### src/rtl/vote_rx_pkg.sv
// Shared types and sample-point helpers for the vote_rx oversampling serial receiver.
package vote_rx_pkg;

    typedef enum logic [1:0] {
        IDLE  = 2'd0,
        START = 2'd1,
        DATA  = 2'd2,
        STOP  = 2'd3
    } state_t;

    // Three consecutive mid-bit sample points, counted from the bit's first tick.
    function automatic int sample_a(input int osr);
        return osr / 2 - 1;
    endfunction

    function automatic int sample_b(input int osr);
        return osr / 2;
    endfunction

    function automatic int sample_c(input int osr);
        return osr / 2 + 1;
    endfunction

endpackage

### src/rtl/vote_rx_majority.sv
// Three-input majority voter used by vote_rx to vote each serial bit.
module majority (
    input  logic a,
    input  logic b,
    input  logic c,
    output logic m
);

    assign m = (a & b) | (a & c) | (b & c);

endmodule

### src/rtl/vote_rx.sv
// Oversampling serial receiver: three mid-bit samples voted by majority, framed into words.
// Optional build macro NOISE_FLAG_EN adds the noise_err output and per-frame noise flag.
module vote_rx
    import vote_rx_pkg::*;
#(
    parameter int OSR    = 16,
    parameter int DATA_W = 8
) (
    input  logic              clk,
    input  logic              rst,
    input  logic              rxd,
    output logic [DATA_W-1:0] out_data,
    output logic              out_valid,
    input  logic              out_ready,
    output logic              frame_err,
    output logic              overrun
`ifdef NOISE_FLAG_EN
    ,
    output logic              noise_err
`endif
);

    localparam int TICK_W = $clog2(OSR);
    localparam int BIT_W  = $clog2(DATA_W + 1);
    localparam logic [TICK_W-1:0] SAMPLE_A  = TICK_W'(sample_a(OSR));
    localparam logic [TICK_W-1:0] SAMPLE_B  = TICK_W'(sample_b(OSR));
    localparam logic [TICK_W-1:0] SAMPLE_C  = TICK_W'(sample_c(OSR));
    localparam logic [TICK_W-1:0] TICK_LAST = TICK_W'(OSR - 1);
    localparam logic [BIT_W-1:0]  BIT_LAST  = BIT_W'(DATA_W - 1);

    logic              rxd_m_reg, rxd_s_reg, rxd_p_reg;
    state_t            state_reg, state_next;
    logic [TICK_W-1:0] tick_reg, tick_next;
    logic [BIT_W-1:0]  bit_idx_reg, bit_idx_next;
    logic              a_reg, b_reg;
    logic [DATA_W-1:0] shift_reg;
    logic              m;

    logic edge_seen, vote_now, shift_en, stop_vote, accept, load_word, drop_word, bad_stop;

    assign edge_seen = !rxd_s_reg && rxd_p_reg;
    assign vote_now  = (state_reg != IDLE) && (tick_reg == SAMPLE_C);

    // The third sample is taken live so the vote lands in the same cycle as sample c.
    majority u_majority (
        .a (a_reg),
        .b (b_reg),
        .c (rxd_s_reg),
        .m (m)
    );

    always_ff @(posedge clk) begin
        if (rst) begin
            state_reg   <= IDLE;
            tick_reg    <= '0;
            bit_idx_reg <= '0;
        end else begin
            state_reg   <= state_next;
            tick_reg    <= tick_next;
            bit_idx_reg <= bit_idx_next;
        end
    end

    always_comb begin
        state_next   = state_reg;
        bit_idx_next = bit_idx_reg;
        case (state_reg)
            IDLE:  if (edge_seen) state_next = START;
            START: begin
                bit_idx_next = '0;
                if (vote_now && m) state_next = IDLE;
                else if (tick_reg == TICK_LAST) state_next = DATA;
            end
            DATA: begin
                if (tick_reg == TICK_LAST) begin
                    bit_idx_next = bit_idx_reg + BIT_W'(1);
                    if (bit_idx_reg == BIT_LAST) state_next = STOP;
                end
            end
            STOP:  if (vote_now) state_next = IDLE;
            default: state_next = IDLE;
        endcase
        // The edge cycle itself is tick 0, so counting resumes at 1 on entry to START.
        if (state_next == IDLE || tick_reg == TICK_LAST) tick_next = '0;
        else tick_next = tick_reg + TICK_W'(1);
    end

    always_comb begin
        shift_en  = (state_reg == DATA) && vote_now;
        stop_vote = (state_reg == STOP) && vote_now;
        accept    = out_valid && out_ready;
        load_word = stop_vote && m && (!out_valid || out_ready);
        drop_word = stop_vote && m && out_valid && !out_ready;
        bad_stop  = stop_vote && !m;
    end

    always_ff @(posedge clk) begin
        if (rst) begin
            rxd_m_reg <= 1'b1;
            rxd_s_reg <= 1'b1;
            rxd_p_reg <= 1'b1;
            a_reg     <= 1'b0;
            b_reg     <= 1'b0;
            shift_reg <= '0;
            out_data  <= '0;
            out_valid <= 1'b0;
            frame_err <= 1'b0;
            overrun   <= 1'b0;
        end else begin
            rxd_m_reg <= rxd;
            rxd_s_reg <= rxd_m_reg;
            rxd_p_reg <= rxd_s_reg;
            if (tick_reg == SAMPLE_A) a_reg <= rxd_s_reg;
            if (tick_reg == SAMPLE_B) b_reg <= rxd_s_reg;
            if (shift_en) shift_reg <= {m, shift_reg[DATA_W-1:1]};
            frame_err <= bad_stop;
            overrun   <= drop_word;
            if (load_word) begin
                out_data  <= shift_reg;
                out_valid <= 1'b1;
            end else if (accept) begin
                out_valid <= 1'b0;
            end
        end
    end

`ifdef NOISE_FLAG_EN
    logic noise_seen_reg;
    logic noisy_vote;

    assign noisy_vote = vote_now && !((a_reg == b_reg) && (b_reg == rxd_s_reg));

    always_ff @(posedge clk) begin
        if (rst) begin
            noise_seen_reg <= 1'b0;
            noise_err      <= 1'b0;
        end else begin
            if (state_reg == IDLE && edge_seen) noise_seen_reg <= 1'b0;
            else if (noisy_vote) noise_seen_reg <= 1'b1;
            if (load_word) noise_err <= noise_seen_reg | noisy_vote;
            else if (accept) noise_err <= 1'b0;
        end
    end
`endif

endmodule

### config.mk
export PLATFORM = asap7
export DESIGN_NAME = vote_rx
export DESIGN_NICKNAME = d
export VERILOG_FILES = /design/src/rtl/vote_rx_pkg.sv /design/src/rtl/vote_rx_majority.sv /design/src/rtl/vote_rx.sv
export SDC_FILE = /design/constraint.sdc
export NUM_CORES = 1
export LEC_CHECK = 0
export BUFFER_PORTS_ARGS = -buffer_cell BUFx4_ASAP7_75t_R
export CAP_MARGIN = 40
export CORE_UTILIZATION = 49
export CORNER = TC
export DETAILED_ROUTE_END_ITERATION = 10
export PLACE_DENSITY_LB_ADDON = 0.05
export SLEW_MARGIN = 25
export SYNTH_ARGS = -nofsm -noshare
export SYNTH_HDL_FRONTEND = slang
export SYNTH_SLANG_ARGS = --single-unit
### constraint.sdc
# times in ps, capacitances in fF
create_clock -name clk -period 300 [get_ports clk]
set_input_delay 15 -clock clk [delete_from_list [all_inputs] [get_ports clk]]
set_output_delay 15 -clock clk [all_outputs]
set_load 5 [all_outputs]
[Yosys cells after proc, flatten, opt, wreduce, memory -nomap -nowiden]
Cells that the tools add are included.
Storage, ports and cells
  flip-flop bits (word level): 34
  bits of input ports: 4
  output and inout bits: 11
  logic and storage cells: 64
Cells by class
  add/sub/neg operators: 2
  eq/ne operators: 9
  muxes and demuxes: 11
  bitwise logic cells: 5
  reductions and logical operators: 24
Operator list (number)
  $eq A4 B4 Y1 const B: 3
  $mux W2: 6
  $logic_and A1 B1 Y1: 11
  $add A4 B1 Y4 const B: 2
  $eq A4 B3 Y1 const B: 2
  $pmux W2 S4: 1
  $pmux W4 S2: 1
  $reduce_bool A2 Y1: 3
  $eq A2 B2 Y1 const B: 2
  $logic_not A1 Y1: 4
  $logic_not A2 Y1: 2
  $mux W4: 1
  $and A1 B1 Y1: 3
  $eq A2 B1 Y1 const B: 1
  $logic_or A1 B1 Y1: 2
  $mux W1: 2
  $ne A2 B2 Y1 const B: 1
  $or A1 B1 Y1: 2
  $reduce_and A2 Y1: 1
  $reduce_or A2 Y1: 1

[Depth between registers and ports, before layout]
Gate-level depths: netlist of the first run.
  depth after elaboration: 9
  depth in mapped cells: 6
  depth with buffers taken out: 4

[Cells and area by module]
Synthesis of the first run repeated with hierarchy kept, for this count alone.
Second synthesis, totals
  cell total of the unflattened synthesis: 173
  area total of the unflattened synthesis: 22.337 sq um
Modules (own cells, without submodules)
  vote_rx: instances 1, cells an instance 172, area an instance 22.205 sq um
  majority: instances 1, cells an instance 1, area an instance 0.131 sq um

[Worst setup path after synthesis of the first run]
No wires, ideal clock.
  path kind: reg-to-reg
  start: register tick_reg[0]
  end: register state_reg[0]
  setup time: 20.1 ps
  arrival time: 242.1 ps
  data required time: 279.9 ps
  slack: 37.8 ps
  cell stages (with the launch flop): 6
  buffers on the path: 1
  period minus slack after synthesis: 262.2 ps
  cell sequence: DFFHQNx1 > OR4x1 > BUFx6f > OR5x1 > NOR2x2 > OA211x2
On the way
  word-level cells in the longest chain between the ends: 5
RTL lines
  start, declared: line vote_rx.sv:33  | logic [TICK_W-1:0] tick_reg, tick_next;
  start signal, assigned: line vote_rx.sv:59  | tick_reg <= tick_next;
  $eq A4 B4 Y1: line vote_rx.sv:42  | assign vote_now = (state_reg != IDLE) && (tick_reg == SAMPLE_C);
  $logic_and A1 B1 Y1: line vote_rx.sv:42
  $logic_and A1 B1 Y1: line vote_rx.sv:71  | if (vote_now && m) state_next = IDLE;
  $mux W2: line vote_rx.sv:71
  $pmux W2 S4 *: line vote_rx.sv:67  | case (state_reg)
  end signal, assigned: line vote_rx.sv:58  | state_reg <= state_next;
  end, declared: line vote_rx.sv:32  | state_t state_reg, state_next;
Every way passes the cells marked *; elsewhere a longest branch is shown, timed or not.
A chain may end at the register's enable or synchronous reset.

[Worst setup path in the final report of the first run]
  start: register tick_reg[0]
  end: register shift_reg[7]
On the way
  word-level cells in the longest chain between the ends: 3
RTL lines
  $eq A4 B4 Y1: line vote_rx.sv:42
  $logic_and A1 B1 Y1: line vote_rx.sv:42
  $logic_and A1 B1 Y1: line vote_rx.sv:89  | shift_en = (state_reg == DATA) && vote_now;
  end signal, assigned: line vote_rx.sv:115  | if (shift_en) shift_reg <= {m, shift_reg[DATA_W-1:1]};
  end, declared: line vote_rx.sv:36  | logic [DATA_W-1:0] shift_reg;
Every way passes these cells.

==> impl_metrics.json, run 1 <==
{
  "setup_viol_count_final": 0,
  "busiest_layer": "M2",
  "diodes": 0,
  "grt_max_degree": 18,
  "finalWirelength_um": 333,
  "synth_commonest_cells": "DFFHQNx1, INVx1, NAND2x1, OA211x2",
  "grt_pass1_wl_um": 563,
  "hp-start": "out_ready",
  "post-cts-setup-buffers": 0,
  "yosysSeqAreaShare_pct": 45.0,
  "synth_area_leaders": "DFFHQNx1, OA211x2, NAND2x1",
  "dp_slack_ps": 28.9,
  "power_uw": 212,
  "grt_setup_unrepaired": "false",
  "post_synth.cell_area_avg_um2": 0.131,
  "status": "finished, final reports clean",
  "synthFlopType": "DFFHQNx1",
  "first_pass_iters": 4,
  "synth.distinct_cells": 29,
  "vias": 1405,
  "synth_warnings": 1,
  "cts_root_buffer": "BUFx2",
  "io_buffers": 14,
  "insertion_delay_ps": 51,
  "fp-row-count": 24,
  "ant_nets": 0,
  "fin_ws_ps": 24.1,
  "via_per_inst": 5.93,
  "ctsResizeCount": 0,
  "area_growth_pct": 14.8,
  "grt_pass1_vias": 1312,
  "drtIter0Drc": 31,
  "cts_buffer_depth": 2,
  "die-area_um2": 75.7,
  "crit_family": "simple AND/OR/NAND/NOR gates",
  "use_m3_pct": 10.2,
  "drc": 0,
  "critPathBufInv": 0,
  "wire_per_inst_um": 1.41,
  "synth-seq-cells": 34,
  "crit_start": "tick_reg[0]",
  "synth_most_common_cell": "DFFHQNx1",
  "critPathCaptureType": "register",
  "drive_gt1_share_pct": 36.0,
  "place_area_um2": 24.4,
  "cp.depth": 4,
  "tightest_slew_ps": 118,
  "fmax_ghz": 3.62,
  "pin_count": 15,
  "p_per_area_nw_per_um2": 8390,
  "fp.dieH_um": 8.70,
  "path_cells": "OR2x2 -> OR4x1 -> AND2x2 -> AOI211x1",
  "worst-setup-path-type": "reg -> reg",
  "arrival_ps": 313,
  "synth_top_area_share_pct": 45.0,
  "grtUsagem4_pct": 2.27,
  "finalInstanceArea_um2": 25.3,
  "reg2reg_depth": 4,
  "final.min_clock_period_ps": 276,
  "max_cap_viol_count": 0,
  "grt_use_m2_pct": 13.9,
  "critPathLaunchType": "register",
  "hp-class": "in -> reg",
  "yosysTopAreaCell": "DFFHQNx1",
  "cts.sinks": 34,
  "final.setup_skew_ps": 4.53,
  "place_hpwl_um": 232,
  "synthArstFlopShare_pct": 0,
  "cts_tree": "built",
  "crit_required_ps": 337,
  "irDropWorstVdd_mv": 1.90,
  "utilization_pct": 58.7,
  "drv_slew": 0,
  "max_stage_delay_ps": 82,
  "slew_headroom_pct": 63.3,
  "crit_path_top_delay_cell": "OR4x1",
  "gr-usage-all-layers_pct": 5.77,
  "fin_nets": 193,
  "start_util_pct": 51.2,
  "cts_made_buffers": 5,
  "finalHoldViolations": 0,
  "setup_tns_ps": 0,
  "synth_nets": 172,
  "dieWidth_um": 8.70,
  "synthCells": 168,
  "leakage_nw": 24.4,
  "grt_overflow": 0,
  "cts_htree_levels": 2,
  "cp_max_fo": 15,
  "path_clk_slew_ps": 31,
  "post-route-period-util_pct": 92.0,
  "reg2reg_from": "tick_reg[0]",
  "core_um2": 43.0,
  "syn_area_um2": 22.0,
  "gp_congestion": 0.486,
  "hold_path_depth": 4
}
-- worst paths after layout --
path | endpoint | slack (ps)
max | shift_reg[7] | 24
min | overrun | 4
max reg2reg | shift_reg[7] | 24
min reg2reg | rxd_s_reg | 45
-- power by group --
part	total (mW)	switching, mW	internal [mW]
clock	0.0682	0.0438	0.0244
combinational	0.00855	0.00458	0.00395
sequential	0.135	0.00134	0.134
-- logic make-up (layout without fill, tap and decap cells) --
kind of cell             count (synthesis)  count (layout)  synth area share (%)
adder cells (fa/ha/maj)                  1               1                 0.596
AND/OR/NAND/NOR                         59              59                  25.0
buffers and inverters                   40              61                  10.0
flip-flops                              34              34                  45.0
XOR/XNOR                                 1               1                 0.728
AO/OA/AOI/OAI                           33              33                  18.6
-- timing repair --
action	in CTS	in global routing
endpoints found under the setup margin	0	0
hold buffers	5	0
hold endpoints to repair	7	0
-- cells in the final DEF, fill, tap and decap left out, types with 2 or more instances in the layout --
master	instances
DFFHQNx1	34
INVx1	30
NAND2x1	23
OA211x2	19
BUFx4	14
BUFx2	10
OR4x1	6
AND3x1	6
OR2x2	5
OR3x1	5
AND2x2	4
BUFx3	4
OA21x2	3
NOR2x1	3
AO21x1	2
AOI21x1	2
AOI211x1	2
OR5x1	2
OAI21x1	2
OA31x2	2
-- through the flow --
stage,hold slack (ps),instances
after global routing,1.61,237
after detailed placement,44.0,225
after floorplan,22.3,168
after CTS,3.73,237
after global placement,43.4,225
final,4.30,237
-- cell type report --
cell class	count	area, um^2
Multi-Input combinational cell	94	9.90
Clock inverter	1	0.0729
Inverter	31	1.37
Sequential cell	34	9.91
Timing Repair Buffer	23	2.14
Tap cell	48	1.40
Clock buffer	6	0.481
Fill cell	231	17.8
-- layer usage --
metal / up-vias / wire length, um
M1: 600 / -
M2: 748 / 151
M3: 47 / 150
M4: 10 / 22
M5: 0 / 8
M6: 0 / 0
M7: - / 0
-- worst min-delay path: stages --
cell	delay [ps]
BUFx2	13
BUFx4	23
OR4x1	15
INVx1	7
Power figures use the tool's default switching activity.
==> run 2, diff against run 1 <==
==> constraint.sdc (replaced) <==
# times in ps, capacitances in fF
create_clock -name clk -period 266 [get_ports clk]
set_input_delay 13.3 -clock clk [delete_from_list [all_inputs] [get_ports clk]]
set_output_delay 13.3 -clock clk [all_outputs]
set_load 5 [all_outputs]
==> run 2 against run 1 <==
Against the previous run:
- routed wire length up 7.8%
- count of clock-buffer cells in the layout unchanged
- fmax up 12%
- critical endpoint is now shift_reg[3]
==> impl_metrics.json, run 2 (same netlist as run 1, synthesis figures left out) <==
{
  "status": "finished, final reports clean",
  "fillers": 248,
  "final.min_clock_period_ps": 246,
  "pin_count": 15,
  "drive_gt1_share_pct": 38.9,
  "grt_overflow": 0,
  "area_growth_pct": 18.5,
  "multi_input_area_um2": 9.90,
  "start_util_pct": 51.2,
  "slew_headroom_pct": 77.3,
  "min_to": "overrun",
  "dieWidth_um": 8.70,
  "grt_setup_unrepaired": "false",
  "p_sw_share_pct": 24.4,
  "wl_m2_um": 161,
  "cts_buffer_depth": 2,
  "rrSetupSlack_ps": 20,
  "clkPwrFrac_pct": 33.3,
  "final.setup_skew_ps": 4.49,
  "final_cell_mix": "DFFHQNx1, INVx1, NAND2x1, OA211x2, BUFx4",
  "wire_per_inst_um": 1.46,
  "finalHoldViolations": 0,
  "path_clk_slew_ps": 33,
  "arrival_ps": 287,
  "setup_viol_count_final": 0,
  "switchingPower_uw": 59.8,
  "first_pass_iters": 2,
  "gr-usage-all-layers_pct": 6.13,
  "cp_max_fo": 15,
  "fin_nets": 201,
  "wl_m4_um": 31,
  "mostFrequentLayoutCell": "DFFHQNx1",
  "gp_congestion": 0.487,
  "power_frac_comb_pct": 4.8,
  "via_per_inst": 6.10,
  "hp-start": "rst",
  "fmax_ghz": 4.06,
  "cts_tree": "built",
  "drv_slew": 0,
  "die-area_um2": 75.7,
  "max_cap_viol_count": 0,
  "hp-class": "in -> reg",
  "cts_root_buffer": "BUFx2",
  "ant_nets": 0,
  "reg2reg_depth": 6,
  "dp_slack_ps": 21.6,
  "cts_htree_levels": 2,
  "critPathLaunchType": "register",
  "diodes": 0,
  "hold_buffers": 5,
  "tightest_slew_ps": 72.7,
  "core_um2": 43.0,
  "vias": 1500,
  "cts_made_buffers": 5,
  "grt_pass1_wl_um": 589,
  "setup_tns_ps": 0,
  "seqCellArea_um2": 9.91,
  "hold_path_depth": 4,
  "irDropWorstVdd_mv": 2.63,
  "post-cts-setup-buffers": 0,
  "seqPwrFrac_pct": 61.9,
  "cts.sinks": 34,
  "wl_m3_um": 157,
  "fp-row-count": 24,
  "intPower_uw": 186,
  "critPathCaptureType": "register",
  "insertion_delay_ps": 52,
  "post-route-period-util_pct": 92.6,
  "worst-setup-path-type": "reg -> reg",
  "timing.rr.end": "shift_reg[3]",
  "ctsResizeCount": 0,
  "fp.dieH_um": 8.70,
  "finalWirelength_um": 359,
  "drtIter0Drc": 29,
  "drc": 0,
  "leakage_nw": 26.0,
  "p_per_area_nw_per_um2": 9400,
  "grt_pass1_vias": 1338,
  "io_buffers": 14,
  "fin_ws_ps": 19.7,
  "reg2reg_from": "tick_reg[3]",
  "crit_required_ps": 307,
  "place_hpwl_um": 257,
  "grt_max_degree": 17
}
run 2: area by class of cell:
| type | instances | share of cell area, % |
|---|---|---|
| Sequential cell | 34 | 38.0 |
| Multi-Input combinational cell | 94 | 37.9 |
| Timing Repair Buffer | 31 | 11.1 |
| Tap cell | 48 | 5.36 |
| Inverter | 31 | 5.25 |
| Clock buffer | 6 | 1.84 |
| Clock inverter | 2 | 0.559 |
run 2: how the worst max path moves through the flow:
stage                      startpoint           end  slack [ps]  depth (start not counted)
after global placement    tick_reg[0]   tick_reg[1]          25                          4
after CTS                 tick_reg[3]  shift_reg[7]          21                          6
final                     tick_reg[3]  shift_reg[3]          20                          6
after floorplan           tick_reg[0]  state_reg[0]           4                          5
after detailed placement  tick_reg[0]  state_reg[0]          22                          4
after global routing      tick_reg[3]  shift_reg[7]          13                          6
run 2: worst max-delay path: stages, from the launching register on:
cell	delay, ps
DFFHQNx1	59
BUFx3	26
OR2x2	31
OR4x1	39
BUFx3	32
NAND2x1	17
OA211x2	28
run 2: power by group through the flow:
stage / logic [mW] / clock network [mW] / registers (mW)
after detailed placement: 0.0102 / 0 / 0.159
after floorplan: 0.00647 / 0 / 0.159
after CTS: 0.0115 / 0.0829 / 0.152
after global placement: 0.0100 / 0 / 0.159
final: 0.0117 / 0.0818 / 0.152
after global routing: 0.0123 / 0.0868 / 0.152
run 2: metal layers:
| layer | part of all wire [%] | global-route usage (%) | up-vias |
|---|---|---|---|
| M7 | 0 | 0 | - |
| M6 | 0 | 0 | 0 |
| M5 | 2.5 | 2.26 | 0 |
| M4 | 8.6 | 2.54 | 14 |
| M3 | 44 | 10.2 | 68 |
| M2 | 45 | 15.1 | 801 |
| M1 | - | - | 617 |
run 2: stage by stage:
stage	util, %	std cells	hold slack, ps	cell area [um^2]	power (mW)
floorplan	-	168	20.6	22.0	0.166
global placement	58.2	232	40.9	25.0	0.169
detailed placement	58.2	232	42.2	25.0	0.169
CTS	60.5	245	0.812	26.0	0.246
global route	60.6	246	3.73	26.1	0.251
finish	60.6	246	5.33	26.1	0.245
==> run 3, diff against run 2 <==
--- a/config.mk
+++ b/config.mk
@@ -11,6 +11,7 @@
 export CORNER = TC
 export DETAILED_ROUTE_END_ITERATION = 10
 export PLACE_DENSITY_LB_ADDON = 0.05
+export RECOVER_POWER = 50
 export SLEW_MARGIN = 25
 export SYNTH_ARGS = -nofsm -noshare
 export SYNTH_HDL_FRONTEND = slang
==> run 3 against run 2 <==
Against the previous run:
- largest power group unchanged
- setup slack worse by 4.2 ps
- die area is the same
- critical path depth stayed put
- clock skew barely moved
- count of clock-buffer cells in the layout unchanged
==> impl_metrics.json, run 3 (same netlist as run 1, synthesis figures left out) <==
{
  "grt_setup_unrepaired": "false",
  "die-area_um2": 75.7,
  "clkPwrFrac_pct": 33.4,
  "gp_congestion": 0.487,
  "reg2reg_depth": 6,
  "cts_buffer_depth": 2,
  "intPower_uw": 185,
  "p_sw_share_pct": 24.4,
  "switchingPower_uw": 59.8,
  "cts.sinks": 34,
  "ant_nets": 0,
  "final.min_clock_period_ps": 250,
  "pin_count": 15,
  "power_frac_comb_pct": 4.7,
  "post-route-period-util_pct": 94.2,
  "p_per_area_nw_per_um2": 9430,
  "cts_root_buffer": "BUFx2",
  "core_um2": 43.0,
  "via_per_inst": 6.11,
  "cts_htree_levels": 2,
  "worst-setup-path-type": "reg -> reg",
  "critPathCaptureType": "register",
  "gr-usage-all-layers_pct": 6.13,
  "place_hpwl_um": 257,
  "insertion_delay_ps": 52,
  "cts_tree": "built",
  "timing.rr.end": "out_data[0]",
  "fin_ws_ps": 15.5,
  "grt_overflow": 0,
  "path_cells": "BUFx2 -> NAND2x1 -> OR5x1 -> BUFx6f -> NAND2x1 -> OA211x2",
  "hp-start": "rst",
  "grt_max_degree": 17,
  "first_pass_iters": 2,
  "wire_per_inst_um": 1.46,
  "drtIter0Drc": 29,
  "dieWidth_um": 8.70,
  "max_stage_delay_ps": 60,
  "leakage_nw": 25.7,
  "setup_tns_ps": 0,
  "start_util_pct": 51.2,
  "grt_pass1_vias": 1338,
  "fp-row-count": 24,
  "rrSetupSlack_ps": 16,
  "dp_slack_ps": 21.6,
  "status": "finished, final reports clean",
  "drv_slew": 0,
  "min_to": "overrun",
  "io_buffers": 14,
  "area_growth_pct": 18.1,
  "tightest_slew_ps": 71.5,
  "cts_made_buffers": 5,
  "final_cell_mix": "DFFHQNx1, INVx1, NAND2x1, OA211x2, BUFx2",
  "hp-class": "in -> reg",
  "fmax_ghz": 3.99,
  "cpMostUsedCell": "NAND2x1",
  "fin_nets": 201,
  "final.setup_skew_ps": 4.53,
  "irDropWorstVdd_mv": 2.63,
  "cp_max_fo": 16,
  "slew_headroom_pct": 77.7,
  "finalHoldViolations": 0,
  "vias": 1504,
  "drive_gt1_share_pct": 38.9,
  "utilization_pct": 60.4,
  "finalWirelength_um": 358,
  "post-cts-setup-buffers": 0,
  "arrival_ps": 292,
  "seqPwrFrac_pct": 61.9,
  "crit_required_ps": 307,
  "setup_viol_count_final": 0,
  "grt_pass1_wl_um": 589,
  "max_cap_viol_count": 0,
  "fp.dieH_um": 8.70,
  "diodes": 0,
  "crit_path_top_delay_cell": "DFFHQNx1",
  "drc": 0,
  "mostFrequentLayoutCell": "DFFHQNx1",
  "path_clk_slew_ps": 33,
  "critPathLaunchType": "register",
  "hold_path_depth": 4,
  "reg2reg_from": "tick_reg[1]",
  "power_uw": 245
}
==> run 3: cell types whose count changed in the layout (fill, tap and decap cells not counted) <==
cell	delta
BUFx2	+6
BUFx3	-6
==> run 3: stage by stage <==
step,cell area (um^2),cells,hold WS [ps]
2_1_floorplan,22.0,168,20.6
3_3_place_gp,25.0,232,40.9
3_5_place_dp,25.0,232,42.2
4_1_cts,26.0,245,0.812
5_1_grt,26.0,246,3.73
6_report,26.0,246,5.95
==> run 3: worst max path at each step <==
| stage | startpoint | endpoint | slack [ps] | cells past startpoint |
|---|---|---|---|---|
| after detailed placement | tick_reg[0] | state_reg[0] | 22 | 4 |
| after global placement | tick_reg[0] | tick_reg[1] | 25 | 4 |
| after floorplan | tick_reg[0] | state_reg[0] | 4 | 5 |
| after global routing | tick_reg[1] | out_data[6] | 9 | 6 |
| after CTS | tick_reg[3] | shift_reg[7] | 21 | 6 |
| final | tick_reg[1] | out_data[0] | 16 | 6 |
==> run 3: layer usage <==
layer | vias up | global-route usage (%) | wire, um
M3 | 67 | 10.2 | 157
M7 | - | 0 | 0
M2 | 808 | 15.1 | 162
M6 | 0 | 0 | 0
M1 | 617 | - | -
M4 | 12 | 2.54 | 29
M5 | 0 | 2.26 | 9
==> run 3: final cells by class <==
type / instances / area (um^2)
fill: 253 / 17.0
sequential: 34 / 9.91
multi-input combinational: 94 / 9.90
timing repair buffer: 31 / 2.80
tap: 48 / 1.40
inverter: 31 / 1.37
clock buffer: 6 / 0.481
clock inverter: 2 / 0.146
==> run 3: power groups by stage <==
stage | clock (mW) | combinational [mW] | sequential, mW
2_1_floorplan | 0 | 0.00647 | 0.159
4_1_cts | 0.0829 | 0.0115 | 0.152
3_5_place_dp | 0 | 0.0102 | 0.159
6_report | 0.0819 | 0.0115 | 0.152
5_1_grt | 0.0868 | 0.0121 | 0.152
3_3_place_gp | 0 | 0.0100 | 0.159
==> run 3: what timing repair did <==
action                                  CTS  global route
resized for setup                         0             0
endpoints found under the setup margin    0             0
hold endpoints to repair                  7             1
hold buffers                              5             1
==> run 3: critical path: cells and delay by family (launching register included) <==
family | cells | cell delay, ps
flops | 1 | 60
simple gates | 3 | 90
compound gates | 1 | 28
buf+inv | 2 | 56
